--- src/rtl/shift_ctl_if.sv ---
// Command/status and slice-control bundle between a host and shift_ctl.
// The slave side is the controller; the master side drives commands and slice taps.
interface shift_ctl_if;
    logic       req;
    logic [2:0] cmd;
    logic [5:0] count;
    logic       fill;
    logic       abort;
    logic       head_q;
    logic       tail_q;
    logic       ack;
    logic       busy;
    logic       done;
    logic       aborted;
    logic       err;
    logic       op2;
    logic       op1;
    logic       shft0in;
    logic       shft3in;

    modport master (
        output req, cmd, count, fill, abort, head_q, tail_q,
        input  ack, busy, done, aborted, err, op2, op1, shft0in, shft3in
    );

    modport slave (
        input  req, cmd, count, fill, abort, head_q, tail_q,
        output ack, busy, done, aborted, err, op2, op1, shft0in, shft3in
    );
endinterface

--- src/rtl/shift_ctl.sv ---
// Sequencer for a chain of four-bit universal shift-register slices.
// Turns load/shift/rotate commands into per-cycle slice modes.
module shift_ctl (
    input  logic       clk,
    input  logic       reset,
    shift_ctl_if.slave bus
);
    typedef enum logic [1:0] {IDLE, RUN, FIN} state_t;

    localparam logic [2:0] C_LOAD = 3'b000;
    localparam logic [2:0] C_SHL  = 3'b001;
    localparam logic [2:0] C_SHR  = 3'b010;
    localparam logic [2:0] C_ROTL = 3'b011;
    localparam logic [2:0] C_ROTR = 3'b100;

    localparam logic [1:0] OP_LOAD = 2'b00;
    localparam logic [1:0] OP_SHR  = 2'b01;
    localparam logic [1:0] OP_SHL  = 2'b10;
    localparam logic [1:0] OP_HOLD = 2'b11;

    state_t     st, st_n;
    logic [1:0] op_q, op_n;
    logic       busy_q;
    logic [5:0] rem_q, rem_n;
    logic [2:0] cmd_q, cmd_n;
    logic       fill_q, fill_n;
    logic       ill_q, ill_n;
    logic       abt_q, abt_n;

    always_ff @(posedge clk) begin
        if (reset) begin
            st     <= IDLE;
            op_q   <= OP_HOLD;
            busy_q <= 1'b0;
            rem_q  <= 6'd0;
            cmd_q  <= C_LOAD;
            fill_q <= 1'b0;
            ill_q  <= 1'b0;
            abt_q  <= 1'b0;
        end else begin
            st     <= st_n;
            op_q   <= op_n;
            busy_q <= (st_n != IDLE);
            rem_q  <= rem_n;
            cmd_q  <= cmd_n;
            fill_q <= fill_n;
            ill_q  <= ill_n;
            abt_q  <= abt_n;
        end
    end

    always_comb begin
        st_n   = st;
        op_n   = OP_HOLD;
        rem_n  = rem_q;
        cmd_n  = cmd_q;
        fill_n = fill_q;
        ill_n  = ill_q;
        abt_n  = abt_q;
        unique case (st)
            IDLE: begin
                if (bus.req) begin
                    cmd_n  = bus.cmd;
                    fill_n = bus.fill;
                    ill_n  = (bus.cmd > C_ROTR);
                    abt_n  = 1'b0;
                    if (bus.cmd > C_ROTR) begin
                        rem_n = 6'd0;
                        st_n  = FIN;
                    end else if (bus.cmd == C_LOAD) begin
                        rem_n = 6'd1;
                        op_n  = OP_LOAD;
                        st_n  = RUN;
                    end else if (bus.count == 6'd0) begin
                        rem_n = 6'd0;
                        st_n  = FIN;
                    end else begin
                        rem_n = bus.count;
                        st_n  = RUN;
                        if (bus.cmd == C_SHL || bus.cmd == C_ROTL)
                            op_n = OP_SHL;
                        else
                            op_n = OP_SHR;
                    end
                end
            end
            RUN: begin
                // the op presented this cycle is applied at the coming edge
                rem_n = (rem_q != 6'd0) ? rem_q - 6'd1 : 6'd0;
                if (bus.abort) begin
                    st_n  = FIN;
                    abt_n = 1'b1;
                end else if (rem_q <= 6'd1) begin
                    st_n = FIN;
                end else begin
                    op_n = op_q;
                end
            end
            FIN: st_n = IDLE;
            default: st_n = IDLE;
        endcase
    end

    assign bus.ack     = bus.req & (st == IDLE) & ~reset;
    assign bus.busy    = busy_q;
    assign bus.done    = (st == FIN) & ~abt_q & ~reset;
    assign bus.aborted = (st == FIN) & abt_q & ~reset;
    assign bus.err     = (st == FIN) & ill_q & ~reset;
    assign bus.op2     = op_q[1];
    assign bus.op1     = op_q[0];

    assign bus.shft0in = (cmd_q == C_SHL)  ? fill_q :
                         (cmd_q == C_ROTL) ? bus.tail_q : 1'b0;
    assign bus.shft3in = (cmd_q == C_SHR)  ? fill_q :
                         (cmd_q == C_ROTR) ? bus.head_q : 1'b0;
endmodule

--- src/flat_wrapper.sv ---
// flat-port wrapper written by rule: the top's interface ports become plain ports
module shift_ctl_flat 
  (clk, reset, bus_req, bus_cmd, bus_count, bus_fill, bus_abort, bus_head_q, bus_tail_q, bus_ack, bus_busy, bus_done, bus_aborted, bus_err, bus_op2, bus_op1, bus_shft0in, bus_shft3in);
  shift_ctl_if bus_i ();
  input  logic clk;
  input  logic reset;
  input wire logic [$bits(bus_i.req)-1:0] bus_req;
  input wire logic [$bits(bus_i.cmd)-1:0] bus_cmd;
  input wire logic [$bits(bus_i.count)-1:0] bus_count;
  input wire logic [$bits(bus_i.fill)-1:0] bus_fill;
  input wire logic [$bits(bus_i.abort)-1:0] bus_abort;
  input wire logic [$bits(bus_i.head_q)-1:0] bus_head_q;
  input wire logic [$bits(bus_i.tail_q)-1:0] bus_tail_q;
  output wire logic [$bits(bus_i.ack)-1:0] bus_ack;
  output wire logic [$bits(bus_i.busy)-1:0] bus_busy;
  output wire logic [$bits(bus_i.done)-1:0] bus_done;
  output wire logic [$bits(bus_i.aborted)-1:0] bus_aborted;
  output wire logic [$bits(bus_i.err)-1:0] bus_err;
  output wire logic [$bits(bus_i.op2)-1:0] bus_op2;
  output wire logic [$bits(bus_i.op1)-1:0] bus_op1;
  output wire logic [$bits(bus_i.shft0in)-1:0] bus_shft0in;
  output wire logic [$bits(bus_i.shft3in)-1:0] bus_shft3in;
  assign bus_i.req = bus_req;
  assign bus_i.cmd = bus_cmd;
  assign bus_i.count = bus_count;
  assign bus_i.fill = bus_fill;
  assign bus_i.abort = bus_abort;
  assign bus_i.head_q = bus_head_q;
  assign bus_i.tail_q = bus_tail_q;
  assign bus_ack = bus_i.ack;
  assign bus_busy = bus_i.busy;
  assign bus_done = bus_i.done;
  assign bus_aborted = bus_i.aborted;
  assign bus_err = bus_i.err;
  assign bus_op2 = bus_i.op2;
  assign bus_op1 = bus_i.op1;
  assign bus_shft0in = bus_i.shft0in;
  assign bus_shft3in = bus_i.shft3in;
  shift_ctl u_core (.clk(clk), .reset(reset), .bus(bus_i));
endmodule
--- config.mk ---
export PLATFORM = asap7
export DESIGN_NAME = shift_ctl_flat
export DESIGN_NICKNAME = d
export VERILOG_FILES = /design/src/rtl/shift_ctl_if.sv /design/src/rtl/shift_ctl.sv /design/src/flat_wrapper.sv
export SDC_FILE = /design/constraint.sdc
export NUM_CORES = 1
export LEC_CHECK = 0
export BUFFER_PORTS_ARGS = -buffer_cell BUFx2_ASAP7_75t_R
export CAP_MARGIN = 20
export CELL_PAD_IN_SITES_DETAIL_PLACEMENT = 1
export CELL_PAD_IN_SITES_GLOBAL_PLACEMENT = 1
export CORE_ASPECT_RATIO = 0.8
export CORE_MARGIN = 1.5
export CORE_UTILIZATION = 30
export CORNER = WC
export CTS_BUF_LIST = BUFx8_ASAP7_75t_R
export DETAILED_ROUTE_END_ITERATION = 7
export PLACE_DENSITY = 0.58
export SKIP_CTS_REPAIR_TIMING = 1
export SYNTH_ARGS = -nofsm -noshare
export SYNTH_HDL_FRONTEND = slang
export SYNTH_SLANG_ARGS = --single-unit
--- constraint.sdc ---
# times in ps, capacitances in fF
create_clock -name clk -period 425 [get_ports clk]
set_input_delay 42.5 -clock clk [delete_from_list [all_inputs] [get_ports clk]]
set_output_delay 42.5 -clock clk [all_outputs]
set_load 1 [all_outputs]
-- Word level (Yosys, flattened, before mapping)
Index checks and enable logic that the tools add are counted.
- flip-flop bits (word level): 17
- bits of input ports: 16
- output and inout bits: 9
- word-level logic and storage cells: 70
- add/sub/neg operators: 1
- $lt $le $gt $ge: 2
- equal/unequal tests: 11
- multiplexer cells: 28
- bitwise operators: 10
- reduce and logical (&&, ||, !) cells: 10
- operators by type and width (operator ; number):
    $mux 6 ; 5
    $mux 2 ; 13
    $pmux 6 s2 ; 1
    $eq 3x2->1 const B ; 3
    $and 1x1->1 ; 8
    $pmux 2 s2 ; 2
    $eq 3x1->1 const B ; 2
    $le 6x1->1 const B ; 1
    $logic_not 6->1 ; 1
    $mux 1 ; 6
    $reduce_bool 6->1 ; 1
    $sub 6x1->6 const B ; 1
    $ne 2x2->1 const B ; 2
    $reduce_and 2->1 ; 2
    $reduce_bool 2->1 ; 2
    $eq 3x3->1 const B ; 1
    $gt 3x3->1 const B ; 1
    $logic_not 3->1 ; 1
    $ne 3x2->1 const B ; 1
    $reduce_and 3->1 ; 1
    $eq 2x1->1 const B ; 1
    $eq 2x2->1 const B ; 1
    $logic_not 2->1 ; 1
    $not 1->1 ; 2
    2 further kinds ; 2

-- Logic depth before layout (Yosys ltp)
Gate-level depths: netlist of the first run.
- depth in word-level cells: 8
- gate-level depth with buffers: 6
- gate-level depth less buffers: 4

-- Worst setup path before layout of the first run
No wires, ideal clock.
- path kind: reg-to-reg
- start point: reg u_core.rem_q[3]
- end point: reg u_core.rem_q[0]
- library setup time: 29.8 ps
- arrival time: 299.3 ps
- required time: 395.2 ps
- slack: 95.8 ps
- stages on the path, launching flop included: 5
- cell sequence: DFFHQNx1 AND5x2 OR4x1 OA211x2 AOI211x1
- cells in the longest elaborated chain, start to end: 3
- RTL lines (what ; RTL line ; text):
    from (decl) ; shift_ctl.sv:24 ; logic [5:0] rem_q, rem_n;
    from (signal assigned) ; shift_ctl.sv:44 ; rem_q <= rem_n;
    $reduce_bool 6->1 ; shift_ctl.sv:89 ; rem_n = (rem_q != 6'd0) ? rem_q - 6'd1 : 6'd0;
    $mux 6 ; shift_ctl.sv:89 ;
    $pmux 6 s2 ; shift_ctl.sv:60 ; unique case (st)
No other way between the ends.
A chain may end at the register's enable or synchronous reset.

-- Final worst setup path of the first run
- start point: reg u_core.st[1]
- end point: out bus_ack
- cells in the longest elaborated chain, start to end: 3
- RTL lines (what ; RTL line ; text):
    from (decl) ; shift_ctl.sv:21 ; state_t st, st_n;
    from (signal assigned) ; shift_ctl.sv:41 ; st <= st_n;
    $logic_not 2->1 ; shift_ctl.sv:104 ; assign bus.ack = bus.req & (st == IDLE) & ~reset;
    $and 1x1->1 (2 in a row) ; shift_ctl.sv:104 ;
    to (decl) ; flat_wrapper.sv:14 ; output wire logic [$bits(bus_i.ack)-1:0] bus_ack;
No other way between the ends.

==> impl_summary.log, run 1 <==
INFO  metric outcome = finished, final reports clean
INFO  metric fp-row-count = 22
INFO  metric drt-m2-wl = 160 um
INFO  metric worstHoldStart = reset
INFO  metric globalplace.congestion = 0.4776
INFO  metric die_height = 9.178 um
INFO  metric first_global_vias = 1050
INFO  metric final_period_minus_worst_setup_slack = 388.7 ps
INFO  metric criticalPathCategory = reg2out
INFO  metric worst-endpoint-required = 383 ps
INFO  metric drive_above_1_share = 39.44%
INFO  metric worst_ir_drop_vdd = 1670 uV
INFO  metric hold_viol = 0
INFO  metric timing.critical_path.arrival = 346 ps
INFO  metric drc_errors = 0
INFO  metric post_synth_instance_area = 14.32 sq um
INFO  metric worstSetupEndpointType = output pin
INFO  metric rr_startpoint = u_core.st[1]
INFO  metric die_area = 98.42 sq um
INFO  metric tightestPinTransition = 118.1 ps
INFO  metric core = 45.55 sq um
INFO  metric yosys_register_bits = 17
INFO  metric floorplan.initialDensity = 31.43%
INFO  metric synth_top_cells_by_area = DFFHQNx1_ASAP7_75t_R, OA21x2_ASAP7_75t_R, INVx1_ASAP7_75t_R
INFO  metric synth_top_area_share = 34.62%
INFO  metric final.setup.tns = 0 ps
INFO  metric viasPerCell = 6.177
INFO  metric finalClockSkew = 2.617 ps
INFO  metric routed_wirelength = 333 um
INFO  metric clock_latency = 63 ps
INFO  metric syn2layout_area_growth = 22.91%
INFO  metric ant_nets = 0
INFO  metric synthesis.yosys.warnings = 1
INFO  metric dieWidth = 10.72 um
INFO  metric route.m3.wl = 136 um
INFO  metric cts-buffers-inserted = 3
INFO  metric gr-usage-all-layers = 4.259%
INFO  metric timing.critical_path.slowest_stage_cell = DFFHQNx1_ASAP7_75t_R
INFO  metric min_delay_worst_type = in2reg
INFO  metric synth_async_sr_flop_share = 0%
INFO  metric total_number_of_vias = 1149
INFO  metric tritoncts_clock_tree = built
INFO  metric fmaxAchievable = 2572 MHz
INFO  metric synth_commonest_cells = INVx1_ASAP7_75t_R, DFFHQNx1_ASAP7_75t_R, OA21x2_ASAP7_75t_R, AND3x1_ASAP7_75t_R
INFO  metric final_max_slew_viol_count = 0
INFO  metric worst-path-buf-inv = 1
INFO  metric power.static_leakage = 206.2 nW
INFO  metric sequential_share_of_the_synthesized_area = 34.62%
INFO  metric grt_setup_unrepaired = no
INFO  metric port-buffer-count = 24
INFO  metric clk_root_buffer_cell = BUFx8_ASAP7_75t_R
INFO  metric worst_path_max_fanout = 10
INFO  metric drt-initial-drc-count = 21
INFO  metric num-nets-final = 159
INFO  metric most_numerous_cell_in_the_yosys_netlist = INVx1_ASAP7_75t_R
INFO  metric cts_sinks = 17
INFO  metric relSlewSlack = 63.08%
INFO  metric antenna_cells_inserted = 0
INFO  metric powerDensity = 5660 nW/um^2
INFO  metric setup.worst_path.start_class = flop
INFO  metric critical_path_s_top_delay_family = flip-flops
INFO  metric grt_overflow = 0
INFO  metric routedWlPerCell = 1.790 um
INFO  metric post-route-period-util = 91.47%
INFO  metric dr.pass1.iters = 2
INFO  metric worst_setup_hold_path_clk_slew = 22 ps
INFO  metric hpwl_after_dpl = 269.7 um
INFO  metric cts.path.max_buffers = 2
INFO  metric post_synth_inst_count = 117
INFO  metric yosys_most_used_dff = DFFHQNx1_ASAP7_75t_R
INFO  metric syn-num-nets = 133
INFO  metric timing.final.setup_violations = 0
INFO  metric grt_first_pass_wirelength = 528 um
INFO  metric number_of_distinct_library_cells_after_synthesis = 31
INFO  metric cap_violations = 0
INFO  metric worst_path_largest_cell_delay = 125 ps
INFO  metric h-tree-depth = 1
INFO  metric critical_path.cell_chain = AND3x2 -> AND2x4 -> BUFx2
INFO  metric syn_area_per_cell = 0.1224 sq um
INFO  metric ios = 25
INFO  metric hold_ws = 8.365 ps
INFO  metric netlist.top_cell.by_area = DFFHQNx1_ASAP7_75t_R
INFO  metric m4RoutedLength = 23 um
INFO  metric pin_count_of_the_biggest_net_entering_global_routing = 11
INFO  metric startpoint = u_core.st[1]
## through the flow
step / util [%] / power [mW] / cell area [sq um] / setup slack, ps / instances
4_1_cts: 38.64 / 0.1002 / 17.60 / 36.60 / 186
6_report: 38.64 / 0.09960 / 17.60 / 36.27 / 186
3_5_place_dp: 37.36 / 0.06854 / 17.01 / 83.36 / 182
5_1_grt: 38.64 / 0.1027 / 17.60 / 26.23 / 186
3_3_place_gp: 37.36 / 0.06842 / 17.01 / 89.50 / 182
2_1_floorplan: - / 0.06331 / 14.32 / 95.83 / 117
## cell families after synthesis
kind of cell,after synthesis,synth area share [%]
adder cells (fa/ha/maj),2,1.833
AND/OR/NAND/NOR,32,22.30
flip-flops,17,34.62
buffers and inverters,27,9.776
AO/OA/AOI/OAI,38,30.35
XOR/XNOR,1,1.120
## state kept, by name (all words and copies together) (netlist names)
register and flops:
u_core.rem_q 6, u_core.ill_q 1, u_core.cmd_q 3, u_core.abt_q 1
u_core.st 2, u_core.fill_q 1, u_core.bus.busy 1, u_core.op_q 2
## cell type report
type,count,area [sq um]
clock buffer,3,0.5249
clock inverter,1,0.05832
fill,297,27.95
inverter,24,1.064
multi-input combinational,73,7.961
sequential,17,4.957
tap,44,1.283
timing repair buffer,24,1.750
## metal layers
metal  part of all wire, %  global-route usage, %  vias up
M4                     6.9                  2.179       15
M3                      41                  6.506       50
M7                       0                      0        -
M1                       -                      -      464
M5                     3.9                  1.549        0
M6                       0                      0        0
M2                      48                  10.87      620
## worst paths after layout
kind	endpoint	slack, ps	cells after the start
worst max-delay path	bus_ack	36	3
worst min-delay path	u_core.abt_q	8	2
worst max register to register	u_core.rem_q[0]	86	4
worst min register to register	u_core.op_q[0]	80	1
## cells in the final DEF (no fill, tap or decap), types with 4 or more instances in the layout
cell type / n
AND2x2_ASAP7_75t_R: 4
OA211x2_ASAP7_75t_R: 4
AO21x1_ASAP7_75t_R: 5
BUFx2_ASAP7_75t_R: 24
INVx1_ASAP7_75t_R: 23
OR3x1_ASAP7_75t_R: 4
NOR2x1_ASAP7_75t_R: 5
AO32x1_ASAP7_75t_R: 5
AND3x1_ASAP7_75t_R: 6
OA21x2_ASAP7_75t_R: 10
AO22x1_ASAP7_75t_R: 4
DFFHQNx1_ASAP7_75t_R: 17
## power breakdown
group / internal, mW / switching, mW
Sequential: 0.0413 / 0.00335
Clock: 0.0192 / 0.0131
Combinational: 0.0115 / 0.0109
Total: 0.0720 / 0.0274
No activity file was read; power rests on OpenSTA's default activity.
==> run 2, diff against run 1 <==
PLACE_DENSITY = unset   (was 0.58)
PLACE_DENSITY_LB_ADDON = 0.1   (was unset)
==> run 2 against run 1 <==
  * First-iteration DRC count grew 71%
  * Hold slack better by 0.85 ps
  * Setup slack better by 0.45 ps
  * Sequential share of layout area unchanged
  * Via count shrank 1.7%
  * Combinational power barely moved
  * Critical path type unchanged
  * Register-to-register slack got worse by 3 ps
==> impl_summary.log, run 2 (synthesis results as in run 1) <==
INFO  metric outcome = finished, final reports clean (unchanged)
INFO  metric cap_violations = 0 (unchanged)
INFO  metric worstReg2RegEnd = u_core.rem_q[0] (unchanged)
INFO  metric worst_path_largest_cell_delay = 124 ps (was 125 ps)
INFO  metric floorplan.initialDensity = 31.43% (unchanged)
INFO  metric gr-usage-all-layers = 4.432% (was 4.259%)
INFO  metric finalPower = 0.09934 mW (was 0.09960 mW)
INFO  metric post-route-period-util = 91.36% (was 91.47%)
INFO  metric final.setup.tns = 0 ps (unchanged)
INFO  metric drive_above_1_share = 39.44% (unchanged)
INFO  metric worst_setup_hold_path_clk_slew = 22 ps (about the same)
INFO  metric drc_errors = 0 (unchanged)
INFO  metric cells_on_worst_hold_path = 2 (unchanged)
INFO  metric core = 45.55 sq um (unchanged)
INFO  metric preCtsSetupSlack = 80.98 ps (was 83.36 ps)
INFO  metric min_delay_worst_type = in2reg (unchanged)
INFO  metric grt_overflow = 0 (unchanged)
INFO  metric cts-buffers-inserted = 3 (unchanged)
INFO  metric final_common_cell = BUFx2_ASAP7_75t_R (unchanged)
INFO  metric syn2layout_area_growth = 22.91% (unchanged)
INFO  metric die_height = 9.178 um (unchanged)
INFO  metric die_area = 98.42 sq um (unchanged)
INFO  metric internal_power_summed_over_all_cells = 0.07200 mW (about the same)
INFO  metric grt_first_pass_wirelength = 560 um (was 528 um)
INFO  metric timing.critical_path.slowest_stage_cell = DFFHQNx1_ASAP7_75t_R (unchanged)
INFO  metric p_switching = 0.02714 mW (was 0.02740 mW)
INFO  metric cts_sinks = 17 (unchanged)
INFO  metric antenna_cells_inserted = 0 (unchanged)
INFO  metric layoutNonFillerInstCount = 186 (unchanged)
INFO  metric critical_path.cell_chain = AND3x2 -> AND2x4 -> BUFx2 (unchanged)
INFO  metric worst_path_max_fanout = 10 (unchanged)
INFO  metric dieWidth = 10.72 um (unchanged)
INFO  metric min_delay_worst_endpoint = u_core.abt_q (unchanged)
INFO  metric largest_registers = u_core.rem_q x6, u_core.cmd_q x3 (unchanged)
INFO  metric viasPerCell = 6.070 (was 6.177)
INFO  metric tightestPinTransition = 118.1 ps (about the same)
INFO  metric numPlacedInstances = 182 (unchanged)
INFO  metric layout.core_utilization = 38.64% (unchanged)
INFO  metric clk_root_buffer_cell = BUFx8_ASAP7_75t_R (unchanged)
INFO  metric power.static_leakage = 206.2 nW (unchanged)
INFO  metric drt-initial-drc-count = 36 (was 21)
INFO  metric worstSetupEndpointType = output pin (unchanged)
INFO  metric mostFrequentLayoutCells = BUFx2_ASAP7_75t_R, INVx1_ASAP7_75t_R, DFFHQNx1_ASAP7_75t_R (unchanged)
INFO  metric final.fill_count = 296 (was 297)
INFO  metric criticalPathCategory = reg2out (unchanged)
INFO  metric hold_viol = 0 (unchanged)
INFO  metric seq_power_share = 45.0% (was 44.8%)
INFO  metric worstHoldStart = reset (unchanged)
INFO  metric globalplace.congestion = 0.4845 (was 0.4776)
INFO  metric ios = 25 (unchanged)
INFO  metric first_global_vias = 1136 (was 1050)
INFO  metric place_area = 17.01 sq um (unchanged)
INFO  metric rr_startpoint = u_core.st[1] (unchanged)
INFO  metric fmaxAchievable = 2575 MHz (was 2572 MHz)
INFO  metric total_number_of_vias = 1129 (was 1149)
INFO  metric largest-register = u_core.rem_q (unchanged)
INFO  metric port-buffer-count = 24 (unchanged)
INFO  metric tritoncts_clock_tree = built (unchanged)
INFO  metric num-nets-final = 159 (unchanged)
INFO  metric routedWlPerCell = 1.828 um (was 1.790 um)
INFO  metric finalClockSkew = 2.758 ps (was 2.617 ps)
INFO  metric stdcell_area = 17.60 sq um (unchanged)
INFO  metric final_max_slew_viol_count = 0 (unchanged)
INFO  metric hold_ws = 9.217 ps (was 8.365 ps)
INFO  metric relSlewSlack = 63.11% (was 63.08%)
INFO  metric largest_register_ff_count = 6 (unchanged)
INFO  metric critical_path_s_top_delay_family = flip-flops (unchanged)
INFO  metric powerDensity = 5645 nW/um^2 (was 5660 nW/um^2)
INFO  metric hpwl_after_dpl = 272.4 um (was 269.7 um)
INFO  metric setup.worst_path.start_class = flop (unchanged)
INFO  metric cts.path.max_buffers = 2 (unchanged)
INFO  metric worst-endpoint-required = 383 ps (about the same)
INFO  metric grt_setup_unrepaired = no (unchanged)
INFO  metric dr.pass1.iters = 2 (unchanged)
INFO  metric final_period_minus_worst_setup_slack = 388.3 ps (was 388.7 ps)
INFO  metric fin_ws = 36.72 ps (was 36.27 ps)
INFO  metric fp-row-count = 22 (unchanged)
INFO  metric timing.final.setup_violations = 0 (unchanged)
INFO  metric rr_worst_depth = 4 (unchanged)
INFO  metric routed_wirelength = 340 um (was 333 um)
INFO  metric clock_power_share = 32.2% (was 32.5%)
INFO  metric h-tree-depth = 1 (unchanged)
INFO  metric reg2reg_slack = 83 ps (was 86 ps)
INFO  metric pin_count_of_the_biggest_net_entering_global_routing = 11 (unchanged)
INFO  metric power_frac_comb = 22.8% (was 22.6%)
INFO  metric timing.critical_path.arrival = 346 ps (about the same)
INFO  metric clock_latency = 63 ps (about the same)
INFO  metric worst_ir_drop_vdd = 1453 uV (was 1670 uV)
INFO  metric worst-path-buf-inv = 1 (unchanged)
INFO  metric power.switching_fraction = 27.32% (was 27.51%)
INFO  metric ant_nets = 0 (unchanged)
## run 2: cell counts in the layout (fill, tap and decap cells not counted)
No cell type changed its count.
## run 2: power by group through the flow
| stage | clock network (mW) | logic (mW) | registers [mW] |
|---|---|---|---|
| 6_report | 0.0320 | 0.0226 | 0.0447 |
| 5_1_grt | 0.0337 | 0.0239 | 0.0450 |
| 4_1_cts | 0.0325 | 0.0228 | 0.0447 |
| 3_5_place_dp | 0 | 0.0227 | 0.0459 |
| 3_3_place_gp | 0 | 0.0227 | 0.0458 |
| 2_1_floorplan | 0 | 0.0183 | 0.0450 |
## run 2: worst max path at each step
stage	from	endpoint	slack, ps	depth (start not counted)
finish	u_core.st[1]	bus_ack	37	3
global placement	u_core.st[1]	u_core.rem_q[0]	89	4
floorplan	u_core.rem_q[3]	u_core.rem_q[0]	96	4
global route	u_core.st[1]	bus_ack	23	3
CTS	u_core.st[0]	bus_ack	35	3
detailed placement	u_core.st[1]	u_core.rem_q[0]	81	4
## run 2: routing by layer
| layer | vias to the layer above | global-route usage, % | routed length [um] |
|---|---|---|---|
| M1 | 463 | - | - |
| M2 | 600 | 10.58 | 162 |
| M3 | 50 | 7.714 | 143 |
| M4 | 16 | 2.263 | 23 |
| M5 | 0 | 1.173 | 10 |
| M6 | 0 | 0 | 0 |
| M7 | - | 0 | 0 |
## run 2: cell type report
class	count	area [sq um]	area share [%]
clock buffer	3	0.5249	2.983
clock inverter	1	0.05832	0.3314
inverter	24	1.064	6.048
multi-input combinational	73	7.961	45.24
sequential	17	4.957	28.17
tap	44	1.283	7.291
timing repair buffer	24	1.750	9.942
## run 2: worst register-to-register path, delay by kind of cell (launching register included)
family	cells	stage delay, ps
AOI/OAI and AO/OA	2	78
and+or+nand+nor	1	63
DFF	1	124
buffers and inverters	1	56
==> run 3, diff against run 2 <==
--- a/config.mk
+++ b/config.mk
@@ -16,4 +16,5 @@
 export CTS_BUF_LIST = BUFx8_ASAP7_75t_R
 export DETAILED_ROUTE_END_ITERATION = 7
+export HOLD_SLACK_MARGIN = 8.0
 export PLACE_DENSITY_LB_ADDON = 0.1
 export SKIP_CTS_REPAIR_TIMING = 1
==> constraint.sdc (replaced) <==
# times in ps, capacitances in fF
create_clock -name clk -period 425 [get_ports clk]
set_input_delay 21.25 -clock clk [delete_from_list [all_inputs] [get_ports clk]]
set_output_delay 21.25 -clock clk [all_outputs]
set_load 1 [all_outputs]
==> run 3 against run 2 <==
  * Die area unchanged
  * First-iteration DRC count is 22% lower
  * Non-clock buffer count up 4
  * Routed wire length rose by 0.29%
  * Total power rose by 0.43%
  * Combinational power up 2%
  * Register-to-register slack barely moved
  * Global-route usage did not move
  * Fmax grew 5.8%
  * Critical endpoint unchanged
  * Largest power group unchanged
  * Highest routed layer unchanged
==> impl_summary.log, run 3 (synthesis results as in run 1) <==
INFO  metric gr-usage-all-layers = 4.432% (unchanged)
INFO  metric cap_violations = 0 (unchanged)
INFO  metric min_delay_worst_type = in2reg (unchanged)
INFO  metric first_global_vias = 1136 (unchanged)
INFO  metric grt_first_pass_wirelength = 560 um (unchanged)
INFO  metric port-buffer-count = 24 (unchanged)
INFO  metric routedWlPerCell = 1.795 um (was 1.828 um)
INFO  metric critical_path_s_top_delay_family = flip-flops (unchanged)
INFO  metric outcome = finished, final reports clean (unchanged)
INFO  metric worst_setup_hold_path_clk_slew = 22 ps (about the same)
INFO  metric post-route-period-util = 86.34% (was 91.36%)
INFO  metric largest-register = u_core.rem_q (unchanged)
INFO  metric largest_register_ff_count = 6 (unchanged)
INFO  metric powerDensity = 5577 nW/um^2 (was 5645 nW/um^2)
INFO  metric mostFrequentLayoutCells = BUFx2_ASAP7_75t_R, INVx1_ASAP7_75t_R, DFFHQNx1_ASAP7_75t_R (unchanged)
INFO  metric tritoncts_clock_tree = built (unchanged)
INFO  metric timing.critical_path.depth = 3 (unchanged)
INFO  metric cells_on_worst_hold_path = 2 (unchanged)
INFO  metric clock_latency = 63 ps (about the same)
INFO  metric numPlacedInstances = 182 (unchanged)
INFO  metric floorplan.initialDensity = 31.43% (unchanged)
INFO  metric total_number_of_vias = 1150 (was 1129)
INFO  metric timing.final.setup_violations = 0 (unchanged)
INFO  metric antenna_cells_inserted = 0 (unchanged)
INFO  metric drt-initial-drc-count = 28 (was 36)
INFO  metric cts_sinks = 17 (unchanged)
INFO  metric final.fill_count = 295 (was 296)
INFO  metric dieWidth = 10.72 um (unchanged)
INFO  metric power.static_leakage = 210.0 nW (was 206.2 nW)
INFO  metric drc_errors = 0 (unchanged)
INFO  metric worst_ir_drop_vdd = 1459 uV (was 1453 uV)
INFO  metric worstSetupEndpointType = output pin (unchanged)
INFO  metric die_height = 9.178 um (unchanged)
INFO  metric syn2layout_area_growth = 24.95% (was 22.91%)
INFO  metric grt_setup_unrepaired = no (unchanged)
INFO  metric ant_nets = 0 (unchanged)
INFO  metric finalClockSkew = 2.903 ps (was 2.758 ps)
INFO  metric criticalPathCategory = reg2out (unchanged)
INFO  metric fp-row-count = 22 (unchanged)
INFO  metric viasPerCell = 6.053 (was 6.070)
INFO  metric dr.pass1.iters = 2 (unchanged)
INFO  metric drt-m2-wl = 163 um (was 162 um)
INFO  metric hpwl_after_dpl = 272.4 um (unchanged)
INFO  metric clk_root_buffer_cell = BUFx8_ASAP7_75t_R (unchanged)
INFO  metric h-tree-depth = 1 (unchanged)
INFO  metric fmaxAchievable = 2725 MHz (was 2575 MHz)
INFO  metric cts-buffers-inserted = 3 (unchanged)
INFO  metric drive_above_1_share = 41.10% (was 39.44%)
INFO  metric worst-endpoint-required = 404 ps (was 383 ps)
INFO  metric cts.path.max_buffers = 2 (unchanged)
INFO  metric core = 45.55 sq um (unchanged)
INFO  metric timing.critical_path.arrival = 346 ps (about the same)
INFO  metric hold_viol = 0 (unchanged)
INFO  metric critical_path.cell_chain = AND3x2 -> AND2x4 -> BUFx2 (unchanged)
INFO  metric final.setup.tns = 0 ps (unchanged)
INFO  metric largest_registers = u_core.rem_q x6, u_core.cmd_q x3 (unchanged)
INFO  metric final_max_slew_viol_count = 0 (unchanged)
INFO  metric final_period_minus_worst_setup_slack = 366.9 ps (was 388.3 ps)
INFO  metric route.m3.wl = 143 um (unchanged)
INFO  metric timing.critical_path.slowest_stage_cell = DFFHQNx1_ASAP7_75t_R (unchanged)
INFO  metric routed_wirelength = 341 um (was 340 um)
INFO  metric relSlewSlack = 62.97% (was 63.11%)
INFO  metric globalplace.congestion = 0.4845 (unchanged)
INFO  metric grt_overflow = 0 (unchanged)
INFO  metric final_common_cell = BUFx2_ASAP7_75t_R (unchanged)
INFO  metric setup.worst_path.start_class = flop (unchanged)
INFO  metric worst-path-buf-inv = 1 (unchanged)
INFO  metric die_area = 98.42 sq um (unchanged)
INFO  metric layoutNonFillerInstCount = 190 (was 186)
INFO  metric m4RoutedLength = 21 um (was 23 um)
INFO  metric ios = 25 (unchanged)
INFO  metric rr_worst_depth = 4 (unchanged)
INFO  metric worst_path_max_fanout = 10 (unchanged)
INFO  metric tightestPinTransition = 118.5 ps (was 118.1 ps)
INFO  metric pin_count_of_the_biggest_net_entering_global_routing = 11 (unchanged)
INFO  metric worst_path_largest_cell_delay = 125 ps (was 124 ps)
INFO  metric num-nets-final = 163 (was 159)
run 3: per-layer routing:
layer / vias to the layer above / part of all wire, % / GRT usage (%)
M5: 0 / 3.8 / 1.173
M1: 471 / - / -
M3: 49 / 42 / 7.714
M7: - / 0 / 0
M4: 16 / 6.2 / 2.263
M2: 614 / 48 / 10.58
M6: 0 / 0 / 0
run 3: report_power, final:
part	switching (mW)	leakage [nW]	total, mW	internal [mW]
sequential	0.00336	47.1	0.0447	0.0413
combinational	0.0111	152	0.0231	0.0119
clock	0.0128	10.6	0.0320	0.0192
run 3: stage by stage:
step	power [mW]	utilization [%]	hold WS (ps)	setup WS (ps)	instance area, sq um
6_report	0.09977	39.28	5.956	58.06	17.89
5_1_grt	0.1031	39.28	8.048	44.11	17.89
4_1_cts	0.1000	38.64	-12.16	56.46	17.60
3_5_place_dp	0.06863	37.36	57.59	80.98	17.01
3_3_place_gp	0.06847	37.36	57.12	89.16	17.01
2_1_floorplan	0.06331	-	12.57	95.83	14.32
run 3: final cells by class:
type / instances / area, sq um / area share (%)
Clock buffer: 3 / 0.5249 / 2.934
Sequential cell: 17 / 4.957 / 27.71
Tap cell: 44 / 1.283 / 7.172
Timing Repair Buffer: 28 / 2.041 / 11.41
Clock inverter: 1 / 0.05832 / 0.3260
Inverter: 24 / 1.064 / 5.949
Multi-Input combinational cell: 73 / 7.961 / 44.50
run 3: worst paths after layout:
check,from,endpoint,slack (ps)
hold reg to reg,u_core.op_q[0],u_core.op_q[0],78
hold / removal,bus_cmd[0],u_core.cmd_q[0],6
setup reg to reg,u_core.st[1],u_core.rem_q[0],83
setup / recovery,u_core.st[1],bus_ack,58
